==> src/rtl/imem_pkg.sv <==
// Shared definitions for the writable instruction memory and its loader.
package imem_pkg;

   localparam int          IMEM_DEPTH  = 16;
   localparam int          IMEM_ADDR_W = 4;

   // All-zero word decodes as sll r0,r0,0, so cleared memory executes NOPs.
   localparam logic [31:0] INSTR_NOP   = 32'h0000_0000;

   typedef enum logic [1:0] {
      ST_IDLE = 2'd0,
      ST_LOAD = 2'd1,
      ST_DONE = 2'd2
   } state_e;

endpackage

==> src/rtl/imem_ram.sv <==
// DEPTH x 32 instruction store: one synchronous write port, one asynchronous
// read port and a synchronous clear that wins over a write.
module imem_ram
   import imem_pkg::*;
#(
   parameter int DEPTH  = IMEM_DEPTH,
   parameter int ADDR_W = IMEM_ADDR_W
) (
   input  logic              clk_i,
   input  logic              clr_i,
   input  logic              we_i,
   input  logic [ADDR_W-1:0] waddr_i,
   input  logic [31:0]       wdata_i,
   input  logic [ADDR_W-1:0] raddr_i,
   output logic [31:0]       rdata_o
);

   logic [31:0] mem_q [DEPTH];

   // Clear every word, otherwise write the addressed word.
   always_ff @(posedge clk_i) begin
      if (clr_i) begin
         for (int i = 0; i < DEPTH; i++) mem_q[i] <= INSTR_NOP;
      end else if (we_i) begin
         mem_q[waddr_i] <= wdata_i;
      end
   end

   // Read is combinational; a same-cycle write shows up only after the edge.
   assign rdata_o = mem_q[raddr_i];

endmodule

==> src/rtl/imem_loader.sv <==
// Instruction memory with a byte-stream program loader. Bytes arrive on a
// valid/ready stream, are packed big-endian into 32-bit words and written to
// consecutive words starting at 0. The processor fetches combinationally and
// is stalled through busy_o while a load runs.
module imem_loader
   import imem_pkg::*;
#(
   parameter int DEPTH  = IMEM_DEPTH,
   parameter int ADDR_W = IMEM_ADDR_W
) (
   input  logic              clk_i,
   input  logic              rst_n_i,
   input  logic              start_i,
   input  logic [ADDR_W:0]   count_i,
   input  logic [7:0]        in_data_i,
   input  logic              in_valid_i,
   output logic              in_ready_o,
   input  logic [31:0]       index_i,
   output logic [31:0]       instr_o,
   output logic              busy_o,
   output logic              done_o,
   output logic              err_o
);

   localparam logic [ADDR_W:0] DEPTH_C = (ADDR_W+1)'(DEPTH);
   localparam logic [ADDR_W:0] ONE_C   = (ADDR_W+1)'(1);

   state_e            state_q, state_d;
   logic [ADDR_W:0]   cnt_q,   cnt_d;    // words requested by this load
   logic [ADDR_W:0]   wptr_q,  wptr_d;   // next word to write; one bit wider so it can reach DEPTH
   logic [1:0]        byte_q,  byte_d;   // bytes already held in asm_q
   logic [23:0]       asm_q,   asm_d;    // first three bytes of the word being built
   logic              err_q,   err_d;

   logic              count_ok;
   logic              accept;
   logic              ram_we;
   logic [31:0]       ram_wdata;
   logic [31:0]       ram_rdata;

   assign count_ok   = (count_i != '0) && (count_i <= DEPTH_C);

   // Handshake outputs come straight from the state register.
   assign in_ready_o = (state_q == ST_LOAD);
   assign busy_o     = (state_q == ST_LOAD);
   assign done_o     = (state_q == ST_DONE);
   assign err_o      = err_q;
   assign accept     = in_valid_i && in_ready_o;

   // Register all loader state; reset also clears the RAM through clr_i.
   always_ff @(posedge clk_i) begin
      if (!rst_n_i) begin
         state_q <= ST_IDLE;
         cnt_q   <= '0;
         wptr_q  <= '0;
         byte_q  <= '0;
         asm_q   <= '0;
         err_q   <= 1'b0;
      end else begin
         state_q <= state_d;
         cnt_q   <= cnt_d;
         wptr_q  <= wptr_d;
         byte_q  <= byte_d;
         asm_q   <= asm_d;
         err_q   <= err_d;
      end
   end

   // Next-state: start handling, byte assembly and the word write strobe.
   always_comb begin
      state_d   = state_q;
      cnt_d     = cnt_q;
      wptr_d    = wptr_q;
      byte_d    = byte_q;
      asm_d     = asm_q;
      err_d     = 1'b0;
      ram_we    = 1'b0;
      ram_wdata = {asm_q, in_data_i};

      unique case (state_q)
         ST_IDLE, ST_DONE: begin
            if (start_i) begin
               if (count_ok) begin
                  cnt_d   = count_i;
                  wptr_d  = '0;
                  byte_d  = '0;
                  asm_d   = '0;
                  state_d = ST_LOAD;
               end else begin
                  err_d   = 1'b1;
               end
            end
         end
         ST_LOAD: begin
            // start_i is deliberately ignored here.
            if (accept) begin
               if (byte_q == 2'd3) begin
                  // Fourth byte completes the word; write it in full this edge.
                  ram_we = 1'b1;
                  wptr_d = wptr_q + ONE_C;
                  byte_d = '0;
                  asm_d  = '0;
                  if (wptr_q + ONE_C == cnt_q) state_d = ST_DONE;
               end else begin
                  // Shift left so the first byte ends up in bits [31:24].
                  asm_d  = {asm_q[15:0], in_data_i};
                  byte_d = byte_q + 2'd1;
               end
            end
         end
         default: state_d = ST_IDLE;
      endcase
   end

   imem_ram #(
      .DEPTH  (DEPTH),
      .ADDR_W (ADDR_W)
   ) u_ram (
      .clk_i   (clk_i),
      .clr_i   (!rst_n_i),
      .we_i    (ram_we),
      .waddr_i (wptr_q[ADDR_W-1:0]),
      .wdata_i (ram_wdata),
      .raddr_i (index_i[ADDR_W-1:0]),
      .rdata_o (ram_rdata)
   );

   // Indices past the store read as NOP rather than aliasing.
   assign instr_o = (index_i >= 32'(DEPTH)) ? INSTR_NOP : ram_rdata;

endmodule

==> config.mk <==
export PLATFORM = ihp-sg13g2
export DESIGN_NAME = imem_loader
export DESIGN_NICKNAME = d
export VERILOG_FILES = /design/src/rtl/imem_pkg.sv /design/src/rtl/imem_ram.sv /design/src/rtl/imem_loader.sv
export SDC_FILE = /design/constraint.sdc
export NUM_CORES = 1
export LEC_CHECK = 0
export BUFFER_PORTS_ARGS = -buffer_cell sg13g2_buf_2
export CAP_MARGIN = 10
export CORE_MARGIN = 25
export CORE_UTILIZATION = 60
export CTS_CLUSTER_SIZE = 5
export DETAILED_ROUTE_END_ITERATION = 8
export GPL_TIMING_DRIVEN = 0
export HOLD_SLACK_MARGIN = 0.12
export PLACE_DENSITY = 0.8
export SLEW_MARGIN = 20
export SYNTH_ARGS = -nofsm -noshare
export SYNTH_HDL_FRONTEND = slang
export SYNTH_SLANG_ARGS = --single-unit
==> constraint.sdc <==
create_clock -name clk_i -period 2.8 [get_ports clk_i]
set_clock_uncertainty 0.2 [all_clocks]
set_input_delay 0.14 -clock clk_i [delete_from_list [all_inputs] [get_ports clk_i]]
set_output_delay 0.14 -clock clk_i [all_outputs]
set_load 0.005 [all_outputs]
==> ihp-sg13g2_excerpts/config.mk <==
# Some lines of ihp-sg13g2/config.mk
# The design's config.mk overrides what is set with ?=.
export DONT_USE_CELLS += \
sg13g2_lgcp_1 \
sg13g2_sighold \
sg13g2_slgcp_1 \
sg13g2_dfrbp_2
export IO_PLACER_V ?= Metal2
export IO_PLACER_H ?= Metal3
export MIN_ROUTING_LAYER    ?= Metal2
export MAX_ROUTING_LAYER    ?= Metal5
==> ihp-sg13g2_excerpts/tech.lef <==
# Some lines of ihp-sg13g2/lef/sg13g2_tech.lef
LAYER Metal1
  TYPE ROUTING ;
  DIRECTION HORIZONTAL ;
  PITCH 0.42 ;
  WIDTH 0.16 ;
END Metal1
LAYER Metal2
  TYPE ROUTING ;
  DIRECTION VERTICAL ;
  PITCH 0.48 ;
  WIDTH 0.20 ;
END Metal2
LAYER Metal3
  TYPE ROUTING ;
  DIRECTION HORIZONTAL ;
  PITCH 0.42 ;
  WIDTH 0.20 ;
END Metal3
LAYER Metal4
  TYPE ROUTING ;
  DIRECTION VERTICAL ;
  PITCH 0.48 ;
  WIDTH 0.20 ;
END Metal4
LAYER Metal5
  TYPE ROUTING ;
  DIRECTION HORIZONTAL ;
  PITCH 0.42 ;
  WIDTH 0.20 ;
END Metal5
# Some lines of ihp-sg13g2/lef/sg13g2_stdcell.lef
SITE CoreSite
  CLASS CORE ;
  SIZE 0.48 BY 3.78 ;
END CoreSite
==> ihp-sg13g2_excerpts/setRC.tcl <==
# Some lines of ihp-sg13g2/setRC.tcl
# kohm/um and pF/um, for estimates until the routed wires are extracted.
set_layer_rc -layer Metal2 -resistance 2.53519E-03 -capacitance 1.69121E-04
set_layer_rc -layer Metal3 -resistance 1.54329E-03 -capacitance 1.82832E-04
set_layer_rc -layer Metal4 -resistance 6.31424E-04 -capacitance 1.66454E-04
set_layer_rc -layer Metal5 -resistance 6.84051E-04 -capacitance 8.57431E-05
set_wire_rc -signal -resistance 2.07259E-03 -capacitance 1.73072E-04
set_wire_rc -clock -resistance 2.48603E-03 -capacitance 1.44812E-04
==> ihp-sg13g2_excerpts/cells.lib <==
/* Parts of the Liberty data used for synthesis and timing (excerpt, values as in the source). It
   holds, for a selection of cell families, the type with the most total area after synthesis of run
   1. It also covers part of the worst setup path after synthesis of run 1. Some of that path's arcs
   have their delay table, in full. Other cells, attributes and tables are omitted. */
/* ihp-sg13g2/lib/sg13g2_stdcell_typ_1p20V_25C.lib */
library (sg13g2_stdcell_typ_1p20V_25C) {
  delay_model : table_lookup;
  capacitive_load_unit (1,pf);
  leakage_power_unit : "1pW";
  time_unit : "1ns";
  voltage_unit : "1V";
  input_threshold_pct_fall : 50;
  input_threshold_pct_rise : 50;
  nom_temperature : 25;
  nom_voltage : 1.2;
  output_threshold_pct_fall : 50;
  output_threshold_pct_rise : 50;
  slew_lower_threshold_pct_fall : 20;
  slew_lower_threshold_pct_rise : 20;
  slew_upper_threshold_pct_fall : 80;
  slew_upper_threshold_pct_rise : 80;
  operating_conditions (sg13g2_stdcell_typ_1p20V_25C) {
    process : 1;
    temperature : 25;
    voltage : 1.2;
  }
  lu_table_template (TIMING_DELAY_7x7ds1) {
    variable_1 : input_net_transition;
    variable_2 : total_output_net_capacitance;
  }
  cell (sg13g2_buf_8) {
    area : 23.5872;
    cell_leakage_power : 692.69;
    pin (X) {
      direction : "output";
      function : "A";
      max_capacitance : 2.4;
      timing () {
        related_pin : "A";
        timing_sense : positive_unate;
        timing_type : combinational;
        cell_rise (TIMING_DELAY_7x7ds1) {
          index_1 ("0.0186, 0.0966, 0.174, 0.3294, 0.6408, 1.263, 2.5074");
          index_2 ("0.001, 0.1872, 0.312, 0.5184, 0.864, 1.44, 2.4");
          values ( \
            "0.0558704, 0.128711, 0.172578, 0.244419, 0.365035, 0.565099, 0.898737", \
            "0.0936785, 0.167695, 0.211413, 0.283443, 0.403843, 0.604508, 0.938082", \
            "0.118276, 0.194256, 0.23788, 0.309986, 0.430223, 0.630608, 0.964049", \
            "0.153844, 0.234287, 0.277558, 0.348997, 0.468887, 0.668695, 1.00243", \
            "0.202884, 0.292883, 0.335451, 0.406911, 0.526009, 0.725633, 1.05896", \
            "0.269509, 0.377137, 0.419155, 0.489546, 0.608051, 0.806617, 1.13888", \
            "0.359444, 0.487487, 0.536873, 0.606497, 0.725066, 0.923544, 1.25452" \
          );
        }
      }
    }
    pin (A) {
      direction : "input";
      capacitance : 0.00856578;
    }
  }
  cell (sg13g2_dfrbpq_1) {
    area : 48.9888;
    cell_leakage_power : 510.516;
    pin (Q) {
      direction : "output";
      function : "IQ";
      max_capacitance : 0.3;
    }
    pin (CLK) {
      direction : "input";
      capacitance : 0.00276968;
    }
    pin (D) {
      direction : "input";
      capacitance : 0.00141962;
    }
    pin (RESET_B) {
      direction : "input";
      capacitance : 0.00508666;
    }
    ff (IQ,IQN) {
      clear : "RESET_B'";
      clocked_on : "CLK";
      next_state : "D";
    }
  }
  cell (sg13g2_mux4_1) {
    area : 38.1024;
    cell_leakage_power : 464.975;
    pin (X) {
      direction : "output";
      function : "(A0*(!S0*!S1))+(A1*(S0*!S1))+(A2*(!S0*S1))+(A3*(S0*S1))";
      max_capacitance : 0.3;
    }
    pin (A0) {
      direction : "input";
      capacitance : 0.0027824;
    }
    pin (A1) {
      direction : "input";
      capacitance : 0.00275974;
    }
    pin (A2) {
      direction : "input";
      capacitance : 0.00278105;
    }
    pin (A3) {
      direction : "input";
      capacitance : 0.00284281;
    }
    pin (S0) {
      direction : "input";
      capacitance : 0.00824878;
    }
    pin (S1) {
      direction : "input";
      capacitance : 0.00501805;
    }
  }
  cell (sg13g2_nand2_1) {
    area : 7.2576;
    cell_leakage_power : 81.2456;
    pin (Y) {
      direction : "output";
      function : "!(A*B)";
      max_capacitance : 0.3;
      timing () {
        related_pin : "B";
        timing_sense : negative_unate;
        timing_type : combinational;
        cell_fall (TIMING_DELAY_7x7ds1) {
          index_1 ("0.0186, 0.0966, 0.174, 0.3294, 0.6408, 1.263, 2.5074");
          index_2 ("0.001, 0.0234, 0.039, 0.0648, 0.108, 0.18, 0.3");
          values ( \
            "0.0350609, 0.128175, 0.191859, 0.297118, 0.473446, 0.766725, 1.25585", \
            "0.0596944, 0.16506, 0.229528, 0.335047, 0.5114, 0.805367, 1.2942", \
            "0.0739712, 0.196359, 0.264002, 0.370969, 0.547623, 0.84148, 1.33094", \
            "0.0923331, 0.247586, 0.323694, 0.43819, 0.618674, 0.913244, 1.40263", \
            "0.116725, 0.327295, 0.421046, 0.55329, 0.750662, 1.05624, 1.54838", \
            "0.151386, 0.445147, 0.56843, 0.735453, 0.970356, 1.31214, 1.83084", \
            "0.202186, 0.606791, 0.781096, 1.00635, 1.30755, 1.72415, 2.31785" \
          );
        }
      }
    }
    pin (A) {
      direction : "input";
      capacitance : 0.00288593;
    }
    pin (B) {
      direction : "input";
      capacitance : 0.00297812;
    }
  }
  cell (sg13g2_nor3_1) {
    area : 9.072;
    pin (Y) {
      direction : "output";
      function : "!(A+B+C)";
      max_capacitance : 0.3;
      timing () {
        related_pin : "B";
        timing_sense : negative_unate;
        timing_type : combinational;
        cell_rise (TIMING_DELAY_7x7ds1) {
          index_1 ("0.0186, 0.0966, 0.174, 0.3294, 0.6408, 1.263, 2.5074");
          index_2 ("0.001, 0.0234, 0.039, 0.0648, 0.108, 0.18, 0.3");
          values ( \
            "0.0713288, 0.270165, 0.406929, 0.632144, 1.00944, 1.63824, 2.68612", \
            "0.0964829, 0.298894, 0.436026, 0.66196, 1.03993, 1.66866, 2.71678", \
            "0.112423, 0.325133, 0.462346, 0.688677, 1.06671, 1.69619, 2.74478", \
            "0.133441, 0.375226, 0.51581, 0.743072, 1.12124, 1.75103, 2.80035", \
            "0.161297, 0.45986, 0.614888, 0.851935, 1.23404, 1.86441, 2.91316", \
            "0.203621, 0.587076, 0.772111, 1.03961, 1.44614, 2.08793, 3.13766", \
            "0.268895, 0.768212, 1.00489, 1.33168, 1.80298, 2.50073, 3.58586" \
          );
        }
      }
    }
    pin (A) {
      direction : "input";
      capacitance : 0.00301098;
    }
    pin (B) {
      direction : "input";
      capacitance : 0.00302226;
    }
    pin (C) {
      direction : "input";
      capacitance : 0.00289876;
    }
  }
  cell (sg13g2_o21ai_1) {
    area : 9.072;
    cell_leakage_power : 126.64;
    pin (Y) {
      direction : "output";
      function : "!((A1+A2)*B1)";
      max_capacitance : 0.3;
    }
    pin (A1) {
      direction : "input";
      capacitance : 0.00337155;
    }
    pin (A2) {
      direction : "input";
      capacitance : 0.0033406;
    }
    pin (B1) {
      direction : "input";
      capacitance : 0.00320963;
    }
  }
}
Yosys cells after proc, flatten, opt, wreduce, memory -nomap -nowiden

Memories as Yosys holds them, arrays and structs flattened.
Index checks and enable logic that the tools add are counted.

Word-level logic and storage cells: 65
Output and inout port bits: 36
Bits of input ports: 49
Bits in writable memories: 512
Memories: 1
Flip-flop bits (word level): 39

Mux-type cells: 33
Reductions and logical operators: 12
Equal/unequal tests: 9
Add/subtract/negate cells: 2
Order comparisons: 2

Memory list:

| memory      | words | width | rd ports | clocked after Yosys merged registers in | write ports | line           | source |
|---|---|---|---|---|---|---|---|
| u_ram.mem_q | 16    | 32    | 1        | 0                                       | 16          | imem_ram.sv:18 | `logic [31:0] mem_q [DEPTH];` |

Operator list:

| operator                                                               | number |
|---|---|
| 24-bit 2-to-1 mux                                                      | 4 |
| 32-bit 2-to-1 mux                                                      | 2 |
| 24-bit case mux with 2 select lines                                    | 1 |
| 32-bit by 5-bit >= comparator with 1-bit output, second input constant | 1 |
| 32-bit OR reduction                                                    | 1 |
| 5-bit 2-to-1 mux                                                       | 4 |
| 2-bit 2-to-1 mux                                                       | 9 |
| 5-bit case mux with 2 select lines                                     | 1 |
| 5-bit AND reduction                                                    | 2 |
| 1-bit 2-to-1 mux                                                       | 9 |
| 2-bit case mux with 2 select lines                                     | 2 |
| 2-bit by 1-bit != test with 1-bit output, second input constant        | 3 |
| 3-bit AND reduction                                                    | 2 |
| 5-bit by 1-bit adder with 5-bit output, second input constant          | 1 |
| 5-bit == test                                                          | 1 |
| 5-bit <= comparator, second input constant                             | 1 |
| 5-bit nonzero test                                                     | 1 |
| 2-bit == test, second input constant                                   | 2 |
| 4-bit 2-to-1 mux                                                       | 1 |
| 2-bit != test, second input constant                                   | 2 |
| 4-bit AND reduction                                                    | 1 |
| 2-bit by 1-bit adder with 2-bit output, second input constant          | 1 |
| 2-bit by 1-bit == test with 1-bit output, second input constant        | 1 |
| 1-bit logical AND                                                      | 2 |
| 3 further kinds                                                        | 3 |

Logic depth before layout (Yosys ltp)

Gate-level depths: netlist of run 1.

Word-level depth: 9
Depth in mapped cells: 11
Depth with buffers taken out: 5

Modules after synthesis

Synthesis of run 1 repeated with hierarchy kept, for this count alone.

Cell total of the unflattened synthesis: 2,284
Area total of the unflattened synthesis: 52,600.7 um^2

Modules (own cells, without submodules):

| module      | area an instance (um^2) | cells each | times used |
|---|---|---|---|
| imem_ram    | 48,580.0                | 2,029      | 1 |
| imem_loader | 4,020.7                 | 255        | 1 |

Worst setup path after synthesis of run 1

Ideal clock, no wire load.

Path type: register to register
Start: register state_q[0]
End: memory u_ram.mem_q[11][23]
Stages on the path, launching flop included: 12
Data arrival time: 1.208 ns
Data required time: 2.473 ns
Buffers on the path: 6
Slack: 1.265 ns
Clock period less this slack: 1.535 ns
Path through: dfrbpq_1 -> buf_8 -> nor2b_2 -> buf_4 -> nand4_1 -> buf_4 -> buf_8 -> nor3_1 -> buf_8 -> buf_8 -> nand2_1 -> o21ai_1

RTL lines:

| what                     | line              | source |
|---|---|---|
| start: declaration       | imem_loader.sv:28 | `state_e state_q, state_d;` |
| start signal: assignment | imem_loader.sv:60 | `state_q <= state_d;` |
| end: declaration         | imem_ram.sv:18    |  |

Cells and area after synthesis of run 1, for the excerpt's cell types

Cells by type:

| cell             | number | area of all instances (um^2) |
|---|---|---|
| dfrbpq_1         | 551    | 26,992.8 |
| nand2_1          | 1,051  | 7,627.7 |
| o21ai_1          | 555    | 5,035.0 |
| mux4_1           | 128    | 4,877.1 |
| buf_8            | 53     | 1,250.1 |
| nor3_1           | 5      | 45.4 |
| other types (27) | 563    | 5,562.9 |
| total            | 2,906  | 51,391.0 |

Slew, load and delay along the worst setup path after synthesis of run 1

Ideal clock, no wire load.

Path type: register to register
Launch clock arrival: 0.0000 ns

Arc by arc:

| cell     | pins     | edge in and out | input transition (ns) | fanout | load capacitance (pF) | cell delay (ns) | output arrival (ns) |
|---|---|---|---|---|---|---|---|
| dfrbpq_1 | CLK -> Q | rise -> rise    | 0.0000                | 1      | 0.0087                | 0.1698          | 0.1698 |
| buf_8    | A -> X   | rise -> rise    | 0.0467                | 7      | 0.0204                | 0.0771          | 0.2469 |
| nor2b_2  | B_N -> Y | rise -> rise    | 0.0250                | 1      | 0.0039                | 0.0901          | 0.3370 |
| buf_4    | A -> X   | rise -> rise    | 0.0375                | 7      | 0.0229                | 0.0989          | 0.4359 |
| nand4_1  | C -> Y   | rise -> fall    | 0.0406                | 1      | 0.0036                | 0.1068          | 0.5427 |
| buf_4    | A -> X   | fall -> fall    | 0.0815                | 7      | 0.0394                | 0.1196          | 0.6623 |
| buf_8    | A -> X   | fall -> fall    | 0.0459                | 10     | 0.0494                | 0.0932          | 0.7554 |
| nor3_1   | B -> Y   | fall -> rise    | 0.0346                | 1      | 0.0087                | 0.1452          | 0.9006 |
| buf_8    | A -> X   | rise -> rise    | 0.1583                | 10     | 0.0646                | 0.1391          | 1.0397 |
| buf_8    | A -> X   | rise -> rise    | 0.0504                | 10     | 0.0317                | 0.0834          | 1.1231 |
| nand2_1  | B -> Y   | rise -> fall    | 0.0306                | 1      | 0.0031                | 0.0478          | 1.1709 |
| o21ai_1  | B1 -> Y  | fall -> rise    | 0.0501                | 1      | 0.0014                | 0.0374          | 1.2083 |

Data arrival time: 1.2083 ns
Data required time: 2.4729 ns
Slack: 1.2646 ns

==> results summary, run 1 <==
The run finished, with violations left. The final reports fail on max-fanout violations, negative setup slack. During I/O placement, the number of pins put on the boundary was 85.

The reg-to-reg startpoint is state_q[0]$_SDFFE_PN0P_. The area of the core came out at 84900 sq um. The number of buffer cells added on primary ports came out at 71. The TritonCTS buffer count came out at 128. The fraction of final layout cells with drive strength greater than 1 is 8.92%. The floorplan die height came out at around 340 um. The delay contributed by the slowest stage of the critical path is 0.43 ns. Measured in cells, the most critical reg-to-reg path has a length of 13. In this run the deepest clock path goes through 3 buffers. Derived from the worst setup path, the maximum achievable clock frequency is 334 MHz. The gate count of the mapped netlist is 2906. The data arrival time of the critical path is 2.98 ns.

The deepest level of the CTS H-tree is 4. The via count of the first global-routing pass is 30283. The start point of the worst hold path is u_ram.mem_q[4][23]$_SDFFCE_PN0P_. The number of antenna violations at the first check in global routing is 0. Across the placement rows, the number of tap cells is 0. For this run, the total global-route usage over all layers was measured as 22.2%. The worst-case vdd ir drop came out at 10.8 mV. The total global routing overflow is 0. The routed wire length came out at 220000 um. The area of the multi-input gates is 20600 sq um. The later-pin clock latency in the skew report came out at about 0.36 ns. In this run the power density over the cells is 304 nW/um^2. After synthesis, the cell types taking the most area are dfrbpq_1 53%, nand2_1 15%, o21ai_1 9.8%. The prevailing post-synth register cell is dfrbpq_1. The worst setup path is of the input pin to flip-flop kind.

The fraction of the cycle the final worst path needs came out at 107%. For the final routed database, the setup TNS stands at -3.21 ns. In the routed design, unresolved DRC markers number 0. The minimum setup slack after placement is -0.429 ns. Among all stages on the critical path, the largest delay is contributed by buf_1. The cell depth of the worst hold path is 2.

The flip-flop and latch count after synthesis came out at 551. The clock sink total came out at ~550. The largest net degree at the start of global routing came out at 17. The max-capacitance violation count came out at 0.

Once the floorplan was initialized, standard cells occupied 60.5% of the core. The leakage power is approximately 1.6 uW. The total die area came out at 117000 sq um. The end point of the most critical hold path is u_ram.mem_q[4][23]$_SDFFCE_PN0P_. The total area of sequential cells is around 27000 sq um. Of the synthesized area, sequential elements account for 52.5%.

The final instance area came out at 70900 sq um. The number of warnings issued by yosys is 1. The wire length per cell after detailed routing is 50.5 um. The min-delay analysis places its worst path in the category flip-flop to flip-flop. The library cell appearing most often on the critical path is buf_1.

The placement row count is 77. The congestion estimate from routability-driven global placement came to 0.519. The iteration-0 DRC count of the detailed router is 5656. The worst setup path is captured at a flip-flop. The number of nets with antenna violations after routing is 0.

Together, buffers and inverters on the worst path number 10. The largest fanout on the critical path came out at 8. Walking the worst path, the cells encountered are dlygate4sd3_1 > buf_2 > buf_1 > nand4_1 > buf_4 > buf_8 > buf_1 > nor3_2 > buf_4 > buf_1 > buf_8 > buf_1 > o21ai_1. The post-CTS setup-driven buffer insertion count is 0. In the final design database the tool counted 4411 nets. The slack of the worst reg-to-reg path came out at -0.14 ns. The final hold violation count came out at 0. The final critical delay including setup and external delays came out at 3.00 ns. The first global-routing pass estimated approximately 280000 um of wire. The antenna diode count is 0. The largest delay contributor family on the critical path is buffers and inverters. The required time reported for the critical path endpoint came out at ~2.8 ns. TritonCTS built the clock tree. The number of max-fanout violations in the final report came out at 1. The total via count in the routed design is 34019. The register clock-pin slew on the reported worst setup and hold paths is 0.02 ns. The number of different library cells in the post-synthesis netlist is 33. The wire-length estimate of the detail-placed layout is between 100000 and 150000 um. From left edge to right edge, the die measures 343 um. The number of filler instances in the final layout came out at 2435. Clock tree synthesis selected as its root buffer the cell buf_16.

At the pin with the least slew margin, the transition time is 0.784 ns. The endpoint of the worst-slack reg-to-reg timing path is u_ram.mem_q[9][1]$_SDFFCE_PN0P_. By instance count, the leading cell after synthesis is nand2_1. The count of pins over their slew limit is 0. The worst setup path is launched from an input pin. The cell area that synthesis handed to floorplanning was 51400 sq um. The iteration count of the initial detailed-routing pass came out at 5. Sorting the synthesized cells by how often they occur yields 1051 x nand2_1, 555 x o21ai_1, 551 x dfrbpq_1. The per-cell via count in the routed design is 7.80.

The remaining max-slew budget at the tightest pin is between 60% and 70%. The final-report setup violation count came out at 55. In the post-route analysis, the smallest setup slack over all paths is -0.196 ns. Each instance of the synthesized netlist takes up on average 17.7 sq um. The placed instances occupy a cell area of 58000 sq um. Of all cell types, the one taking the most synthesized area is dfrbpq_1. The layout overhead on the synthesized area is 38.0%. The area fraction of the dominant cell type after synthesis came out at 52.5%.
## cell type report
class	count	share of cell area [%]
Inverter	40	0.307
Clock inverter	1	0.00767
Multi-Input combinational cell	2003	29.0
Tie cell	551	5.64
Sequential cell	551	38.1
Clock buffer	130	8.28
Timing Repair Buffer	776	13.6
Buffer	311	5.07
## metrics by stage
| stage | hold WS [ns] | total power, uW | std cells | util (%) |
|---|---|---|---|---|
| final | 0.119 | 21600 | 4363 | 83.5 |
| after global routing | 0.128 | 21700 | 4363 | 83.5 |
| after CTS | 0.120 | 21000 | 4362 | 83.5 |
| after detailed placement | 0.0847 | 11600 | 3803 | 68.3 |
| after global placement | 0.0753 | 11500 | 3527 | 66.0 |
| after floorplan | 0.0476 | 11300 | 3456 | - |
## sequential cells by signal, indices dropped and copies added (netlist names)
signal,count
asm_q,24
byte_q,2
cnt_q,5
err_o,1
state_q,2
u_ram.mem_q,512
wptr_q,5
## power by group
group,switching [uW],internal [uW]
Sequential,4.00,10700
Combinational,626,331
Clock,3240,6700
Total,3870,17700
## how the worst max path moves through the flow
stage	slack, ns	cells past startpoint	endpoint	startpoint
CTS	0.1	12	instr_o[1]	index_i[0]
global placement	0.61	9	instr_o[19]	index_i[1]
floorplan	1.26	11	u_ram.mem_q[11][23]$_SDFFCE_PN0P_	state_q[0]$_SDFFE_PN0P_
finish	-0.20	13	u_ram.mem_q[9][1]$_SDFFCE_PN0P_	rst_n_i
detailed placement	-0.43	12	instr_o[1]	index_i[0]
global route	-0.16	13	u_ram.mem_q[9][1]$_SDFFCE_PN0P_	state_q[0]$_SDFFE_PN0P_
## metal layers
layer / vias up / part of all wire [%] / global-route usage, % / wire length, um
Metal5: - / 4.0 / 1.73 / 8840
Metal1: 12704 / - / - / -
Metal4: 732 / 23 / 9.24 / 50800
Metal2: 15528 / 36 / 48.0 / 78800
Metal3: 5055 / 37 / 32.1 / 82000
## what timing repair did
item,4_1_cts,5_1_grt
endpoints found under the hold margin,445,0
hold buffers,428,0
endpoints found under the setup margin,8,19
resized for setup,3,7
cloned,0,0
## cell usage in the layout (no fill, tap or decap)
cell              n
inv_1            41
nand4_1           5
o21ai_1         555
tiehi           551
xor2_1            2
nor2b_1          34
nand3b_1          1
buf_1           426
a221oi_1          2
nand2_1        1050
a22oi_1           2
or4_1             1
nor4_2            6
nor2b_2           1
mux2_1           36
a21o_1            2
and2_1           40
nand2_2           1
nand2b_1          3
buf_8            54
mux4_1          128
a21oi_2          10
dfrbpq_1        551
xnor2_1           5
buf_16          130
nor3_2            8
nand3_1          35
nor2_1           10
buf_2           131
dlygate4sd3_1   428
nor4_1            9
a21oi_1          51
nor3_1            5
buf_4            48
or2_1             1
## logic make-up (layout without fill, tap and decap cells)
family	Yosys count	after routing	share of synthesized area, %
and+or+nand+nor	1210	1210	17.9
buffers and inverters	351	1258	7.42
xor gates and xnor gates	7	7	0.198
muxes	164	164	10.8
other	1	551	0.0141
DFF	551	551	52.5
AOI/OAI and AO/OA	622	622	11.1
## worst register-to-register path: stages, from the launching register on
cell	delay, ns
dfrbpq_1	0.19
buf_8	0.08
nor2b_2	0.10
buf_4	0.12
nand4_1	0.13
buf_4	0.15
buf_8	0.09
buf_1	0.20
nor3_2	0.15
buf_4	0.19
buf_1	0.44
buf_8	0.21
buf_1	0.31
o21ai_1	0.23
Power figures use the tool's default switching activity.
==> inputs of run 2 (changes only) <==
- REMOVE_ABC_BUFFERS: not set -> 1
==> run 2 against run 1 <==
  * The flow finishes with violations (max-fanout violations)
  * Cell count shrank 2.5%
  * Flip-flop and latch count is the same
  * Clock-buffer cell count is the same
  * Global-route usage shrank 4.7 points
  * Worst setup slack gained 0.20 ns
  * Clock power shrank 2.4%
  * Combinational power shrank 20%
  * Fmax grew 7.2%
  * Die area is the same
  * Highest routed layer unchanged
==> results summary, run 2 (synthesized netlist as in run 1, its figures left out) <==
The design internal power is 17700 uW (-0.22%). The antenna diode count is 0 (unchanged). The number of flip-flops under the largest register name came out at 512 (unchanged). The number of cell instances on the worst register-to-register path came out at 9 (-4). The post-detailed-route DRC marker count came out at 0 (unchanged). The final RePlAce weighted congestion is 0.515 (-0.87%). The required time reported for the critical path endpoint was 2.79 ns (about the same).

The minimum setup slack after placement came to -0.676 ns (-0.246 ns). The largest fanout on the critical path came to 8 (unchanged). The later-pin clock latency in the skew report is 0.34 ns (-0.02 ns).

The setup slack after layout came out at 0.00458 ns (+0.201 ns). The root buffer cell chosen for the clock tree is buf_16. The area of the core is 84900 sq um (unchanged).

The effective utilization at floorplan is 60.5% (unchanged). The setup path with the least slack is of type input pin to flip-flop. Counting flops per register, the top entry is u_ram.mem_q. The count of pins over their slew limit came out at 0 (unchanged). The checks that failed: max-fanout violations.

The global routing usage summed across all routing layers came out at 17.4% (-4.7 points). The cell depth of the worst hold path came out at 2 (unchanged). The final net count came out at 4302 (-2.5%). The fraction of the cycle the final worst path needs is 99.8% (-7.2 points). Walking the worst path, the cells encountered are buf_2 > buf_1 > buf_1 > buf_1 > buf_2 > nand4_1 > buf_2 > nor4_2 > buf_1 > buf_1 > buf_2 > nand2_1 > o21ai_1. The number of buffer cells added on primary ports was 84 (+18%). The total via count in the routed design is 29610 (-13%). The delay contributed by the slowest stage of the critical path is 0.33 ns (-0.10 ns). The estimated wirelength of the detail-placed design came to 88300 um (-31%).

The routed wire length is 161000 um (-27%). The highest clock rate came to 358 MHz (+7.2%). The TritonCTS buffer count is 128 (unchanged). The overall power after layout came out at 21200 uW (-1.9%). The relative contribution of the clock network to total power is 45.8% (-0.2 points). The switching component of the power is 3490 uW (-9.8%). The fraction of final layout cells with drive strength greater than 1 came to 6.79% (-2.1 points).

The data arrival time of the critical path is 2.79 ns (-0.19 ns). The slowest stage of the critical path is the buf_1 cell. The worst-case vdd ir drop came out at 21.7 mV (+100%).

The largest net degree at the start of global routing came out at 17 (unchanged). Among the stages of the critical path, the cell type that occurs most often is buf_1. The CTS tree is built.

The remaining max-slew budget at the tightest pin is 79.9% (+11 points). The via count of the first global-routing pass came out at 28210 (-6.8%). The number of antenna violations at the first check in global routing came out at 0 (unchanged). The deepest level of the CTS H-tree came out at 4 (unchanged). The number of nets with antenna violations after routing is 0 (unchanged). The layout overhead on the synthesized area is 34.6%.

The total global routing overflow is 0 (unchanged). The total die area is 117000 sq um (unchanged). The wire length per cell after detailed routing came out at 37.9 um (-25%).

The leakage power came out at 1.67 uW (+3.5%). The iteration count of the initial detailed-routing pass is 5 (unchanged). The final hold violation count came out at 0 (unchanged). The global-route wire length before repair is 233000 um (-17%).

The per-cell via count in the routed design is 6.96 (-11%). The maximum clock path buffer count is 3 (unchanged). The logic gate share of total power came to 3.6% (-0.8 points). The placement row count came out at 77 (unchanged).

The flow ran to the end, but the final reports show violations. The share of power burned in registers is 50.5% (+1.0 points). The floorplan die height came out at 343 um (unchanged). The clock sink total came out at 551 (unchanged). The max-capacitance violation count is 0 (unchanged). The largest registers in the layout are u_ram.mem_q (512), asm_q (24). The iteration-0 DRC count of the detailed router came out at 3682 (-35%). The register clock-pin slew on the reported worst setup and hold paths is 0.02 ns (about the same). The cell area power density is 306 nW/um^2 (+0.55%). The number of primary I/O pins came out at 85 (unchanged). The die span in x came out at 343 um (unchanged). The min-delay analysis places its worst path in the category flip-flop to flip-flop.

The switching fraction of total power was 16.5% (-1.4 points). The cell count after placement came out at 3662 (-3.7%). The category of the worst setup path capture point is a flip-flop.

The tapcell count is 0 (unchanged). The smallest hold slack is 0.104 ns (-0.0154 ns). The worst setup path is launched from an input pin. The final critical delay including setup and external delays came out at 2.80 ns (-0.201 ns).

The final non-filler cell total was 4254 (-2.5%). The final-report setup violation count came out at 0 (-100%). The library cell used most frequently in the layout, excluding fill and tap cells, is nand2_1. The transition at the pin with the smallest max-transition slack is 0.504 ns (-0.279 ns). The number of max-fanout violations in the final report came out at 1 (unchanged).

The top cell types in the final layout, fill and taps aside, are 1051 x nand2_1, 555 x o21ai_1, 551 x dfrbpq_1, 551 x tiehi, 458 x dlygate4sd3_1.
[run 2: final timing paths]
kind | from | to | slack (ns)
worst max-delay path | rst_n_i | u_ram.mem_q[3][12]$_SDFFCE_PN0P_ | 0.005
worst min register to register | u_ram.mem_q[5][28]$_SDFFCE_PN0P_ | u_ram.mem_q[5][28]$_SDFFCE_PN0P_ | 0.10
worst min-delay path | u_ram.mem_q[5][28]$_SDFFCE_PN0P_ | u_ram.mem_q[5][28]$_SDFFCE_PN0P_ | 0.10
worst max register to register | state_q[0]$_SDFFE_PN0P_ | u_ram.mem_q[3][12]$_SDFFCE_PN0P_ | 0.13
[run 2: repair_timing]
item                                    in CTS  in global routing
hold endpoints to repair                   463                  2
setup buffers                                1                  2
endpoints found under the setup margin      56                167
gates resized for setup                     26                 21
cloned                                       0                  0
hold buffers                               456                  2
pin swaps                                    1                  2
[run 2: through the flow]
step	util (%)	setup TNS [ns]	instance area, sq um
global placement	61.9	-3657.26	52500
global route	81.4	-0.110	69200
detailed placement	65.6	-81.29	55700
floorplan	-	-244.92	51800
finish	81.4	0	69200
CTS	81.3	0	69100
[run 2: critical path: cells and delay by family]
kind	cells	cell delay, ns
simple gates	3	0.63
compound gates	1	0.09
buf+inv	9	1.93
[run 2: final cells by class]
cell class                 count  area, sq um
sequential                   551        27000
clock buffer                 130         5880
multi-input combinational   2003        20600
inverter                      40          218
tie                          551         4000
fill                        2617        15800
timing repair buffer         978        11500
clock inverter                 1         5.44
[run 2: per-layer routing]
metal,GRT usage (%),wire (um),vias up
Metal5,0.288,1480,-
Metal4,4.94,26300,124
Metal3,23.0,59700,2934
Metal2,44.2,73700,14077
Metal1,-,-,12475
[run 2: power groups by stage]
stage | Sequential [uW] | Combinational [uW] | Clock [uW]
global route | 10700 | 804 | 9910
finish | 10700 | 769 | 9700
detailed placement | 10800 | 669 | 0
CTS | 10700 | 689 | 9460
floorplan | 10800 | 293 | 0
global placement | 10800 | 656 | 0
==> inputs of run 3 (changes only) <==
--- a/config.mk
+++ b/config.mk
@@ -15,6 +15,5 @@
 export HOLD_SLACK_MARGIN = 0.12
 export PLACE_DENSITY = 0.8
-export REMOVE_ABC_BUFFERS = 1
-export SLEW_MARGIN = 20
+export SLEW_MARGIN = 15
 export SYNTH_ARGS = -nofsm -noshare
 export SYNTH_HDL_FRONTEND = slang
==> constraint.sdc (replaced) <==
create_clock -name clk_i -period 2.8 [get_ports clk_i]
set_clock_uncertainty 0.2 [all_clocks]
set_input_delay 0.28 -clock clk_i [delete_from_list [all_inputs] [get_ports clk_i]]
set_output_delay 0.28 -clock clk_i [all_outputs]
set_load 0.005 [all_outputs]
==> run 3 against run 2 <==
  * The flow finishes with violations (max-fanout violations, negative setup slack)
  * Core utilization grew 2.1 points
  * Fmax is 2.3% lower
  * Cell count up 2.5%
  * Clock-buffer cell count stayed put
  * Clock power about the same
  * First-iteration DRC count increased by 19%
  * Power increased by 0.88%
  * Via count rose by 8.4%
  * Flip-flop and latch count unchanged
  * Worst setup slack lost 0.067 ns
  * Highest routed layer unchanged
==> results summary, run 3 (synthesized netlist as in run 1, its figures left out) <==
The later-pin clock latency in the skew report came out at 0.35 ns (about the same). The layer with the highest usage after global routing is Metal2. Walking the worst path, the cells encountered are buf_1 > buf_2 > buf_2 > buf_2 > buf_1 > buf_1 > a21oi_1 > o21ai_1 > and2_1 > buf_2. The worst hold path begins at u_ram.mem_q[8][5]$_SDFFCE_PN0P_. The die span in x is 343 um (unchanged). The post-detailed-route DRC marker count is 0 (unchanged).

The count of pins over their slew limit is 0 (unchanged). The worst register-to-register path ends at u_ram.mem_q[15][25]$_SDFFCE_PN0P_. More flip-flops sit in one register than any other, and that register is u_ram.mem_q.

The final critical delay including setup and external delays came out at 2.86 ns (+0.0672 ns). The maximum clock path buffer count came out at 3 (unchanged). The total via count in the routed design is 32106 (+8.4%). The max-capacitance violation count was 0 (unchanged).

The setup slack after layout was -0.0626 ns (-0.0672 ns). TritonCTS built the clock tree. The iteration count of the initial detailed-routing pass is 7 (+2).

Setup repair after global routing left no endpoint under its margin. The global routing usage summed across all routing layers is 22.1% (+4.7 points). The placement row count came out at 77 (unchanged). The number of filler instances in the final layout came out at 2424 (-7.4%). The total global routing overflow came out at 0 (unchanged).

The reg-to-reg startpoint is state_q[0]$_SDFFE_PN0P_. The run finished, with violations left. The iteration-0 DRC count of the detailed router is 4395 (+19%). The layout overhead on the synthesized area is 38.0%.

The overall power after layout came to 21400 uW (+0.88%). The remaining max-slew budget at the tightest pin is 69.5% (-10 points). The worst setup path is launched from an input pin.

The fraction of the cycle the final worst path needs came out at 102% (+2.4 points). The post-CTS setup-driven buffer insertion count came out at 0 (-1). The floorplan die height was 343 um (unchanged). The path type of the worst min-delay path is flip-flop to flip-flop. The required time reported for the critical path endpoint came out at 2.32 ns (-0.47 ns).

The tapcell count came out at 0 (unchanged). The routed wire length is 203000 um (+26%). The share of the core filled with cells is 83.5% (+2.1 points). The number of flip-flops under the largest register name is 512 (unchanged). The start-to-end type of the worst setup path is input pin to primary output. The final RePlAce weighted congestion is 0.519 (+0.87%). In this design, the critical path's most frequently occurring cell is buf_2. The global routing usage on Metal3 is 31.2% (+8.2 points). The number of cell instances on the worst register-to-register path was 14 (+5). The cell depth of the worst hold path is 2 (unchanged). The antenna diode count came out at 0 (unchanged). The via count of the first global-routing pass was 30337 (+7.5%).

The worst hold path terminates at u_ram.mem_q[8][5]$_SDFFCE_PN0P_. The data arrival time of the critical path is 2.38 ns (-0.41 ns). The transition at the pin with the smallest max-transition slack is 0.765 ns (+0.260 ns). The fraction of final layout cells with drive strength greater than 1 is 9.13% (+2.3 points). The global-route wire length before repair is 280000 um (+20%). The category of the worst setup path capture point is a primary output.

The root cell of the clock tree is buf_16. The wire length per cell after detailed routing came out at 46.6 um (+23%). The final hold violation count came to 0 (unchanged).

The final-report setup violation count is 8 (+8). The library cell used most frequently in the layout, excluding fill and tap cells, is nand2_1. The worst-case vdd ir drop is 8.39 mV (-61%). The cell area power density is 301 nW/um^2 (-1.6%). The effective utilization at floorplan is 60.5% (unchanged). The total die area is 117000 sq um (unchanged).

The total routed wire length on the Metal2 layer came out at 74800 um (+1.5%). The number of buffer cells added on primary ports came out at 71 (-15%). The routed length on Metal3 is 78400 um (+31%).

The detailed-routed wire length on Metal4 came to 42600 um (+62%). The leakage power is 1.62 uW (-2.9%). The final net count is 4409 (+2.5%). The per-cell via count in the routed design came out at 7.36 (+5.8%).

The delay contributed by the slowest stage of the critical path came out at 0.40 ns (+0.07 ns). The number of antenna violations at the first check in global routing is 0 (unchanged). The area of the core came out at 84900 sq um (unchanged). The deepest level of the CTS H-tree came out at 4 (unchanged). The slack of the worst reg-to-reg path is -0.02 ns (-0.15 ns). The register clock-pin slew on the reported worst setup and hold paths is 0.02 ns (about the same). The smallest hold slack is 0.107 ns (+0.00342 ns). The number of primary I/O pins is 85 (unchanged). The estimated wirelength of the detail-placed design is 129000 um (+46%). The clock sink total was 551 (unchanged). The global-route Metal4 utilization came to 10.5% (+5.5 points). The largest net degree at the start of global routing came out at 17 (unchanged). The number of max-fanout violations in the final report was 1 (unchanged).

The library cells used most frequently in the layout, excluding fill and tap cells, are 1051 x nand2_1, 555 x o21ai_1, 551 x dfrbpq_1, 551 x tiehi, 426 x dlygate4sd3_1. The checks that failed: max-fanout violations, negative setup slack. The cell at the slowest stage of the critical path is buf_1. The Metal2 capacity usage during global routing came to 47.2% (+2.9 points).

The TritonCTS buffer count is 128 (unchanged). The highest clock rate is 349 MHz (-2.3%). The largest registers in the layout are u_ram.mem_q (512), asm_q (24). The largest fanout on the critical path came out at 8 (unchanged).

The number of nets with antenna violations after routing is 0 (unchanged).
-- run 3: changes by cell type in the layout (fill, tap and decap cells not counted), sizes merged --
cell,previous run,this run
buf,650,789
dlygate4sd3,458,426
-- run 3: worst max-delay path, delay by kind of cell --
kind,cells,cell delay (ns)
AOI/OAI and AO/OA,2,0.48
and+or+nand+nor,1,0.16
buffers and inverters,7,1.44
-- run 3: layout make-up --
cell class | count | area, sq um | area share (%)
Clock inverter | 1 | 5.44 | 0.00768
Tie cell | 551 | 4000 | 5.64
Buffer | 311 | 3600 | 5.07
Clock buffer | 130 | 5880 | 8.28
Timing Repair Buffer | 774 | 9650 | 13.6
Inverter | 40 | 218 | 0.307
Sequential cell | 551 | 27000 | 38.1
Multi-Input combinational cell | 2003 | 20600 | 29.0
-- run 3: worst max path at each step --
stage,startpoint,end,cells after the start
2_1_floorplan,index_i[2],instr_o[22],7
3_3_place_gp,index_i[1],instr_o[19],9
3_5_place_dp,index_i[0],instr_o[1],12
4_1_cts,index_i[0],instr_o[1],12
5_1_grt,index_i[1],instr_o[1],10
6_report,index_i[1],instr_o[1],10
-- run 3: per-stage QoR --
| stage | setup slack [ns] | instance area, sq um | TNS (ns) | std cells |
|---|---|---|---|---|
| floorplan | 1.07 | 55400 | 0 | 3456 |
| global placement | 0.331 | 56000 | 0 | 3527 |
| detailed placement | -0.709 | 58000 | -6.76 | 3803 |
| CTS | 0.00594 | 70900 | 0 | 4360 |
| finish | -0.0626 | 70900 | -0.175 | 4361 |
| global route | 0.00900 | 70900 | 0 | 4361 |
-- run 3: per-layer routing --
| layer | vias to the layer above | share of wire, % |
|---|---|---|
| Metal3 | 4200 | 39 |
| Metal4 | 526 | 21 |
| Metal1 | 12690 | - |
| Metal2 | 14690 | 37 |
| Metal5 | - | 3.7 |
-- run 3: repair_timing --
| item | CTS | global route |
|---|---|---|
| gates resized for setup | 9 | 11 |
| endpoints found under the setup margin | 25 | 52 |
| endpoints found under the hold margin | 435 | 0 |
| hold buffers | 426 | 0 |
-- run 3: power breakdown --
| group | switching, uW | internal (uW) |
|---|---|---|
| clock | 3030 | 6690 |
| combinational | 604 | 329 |
| sequential | 3.55 | 10700 |
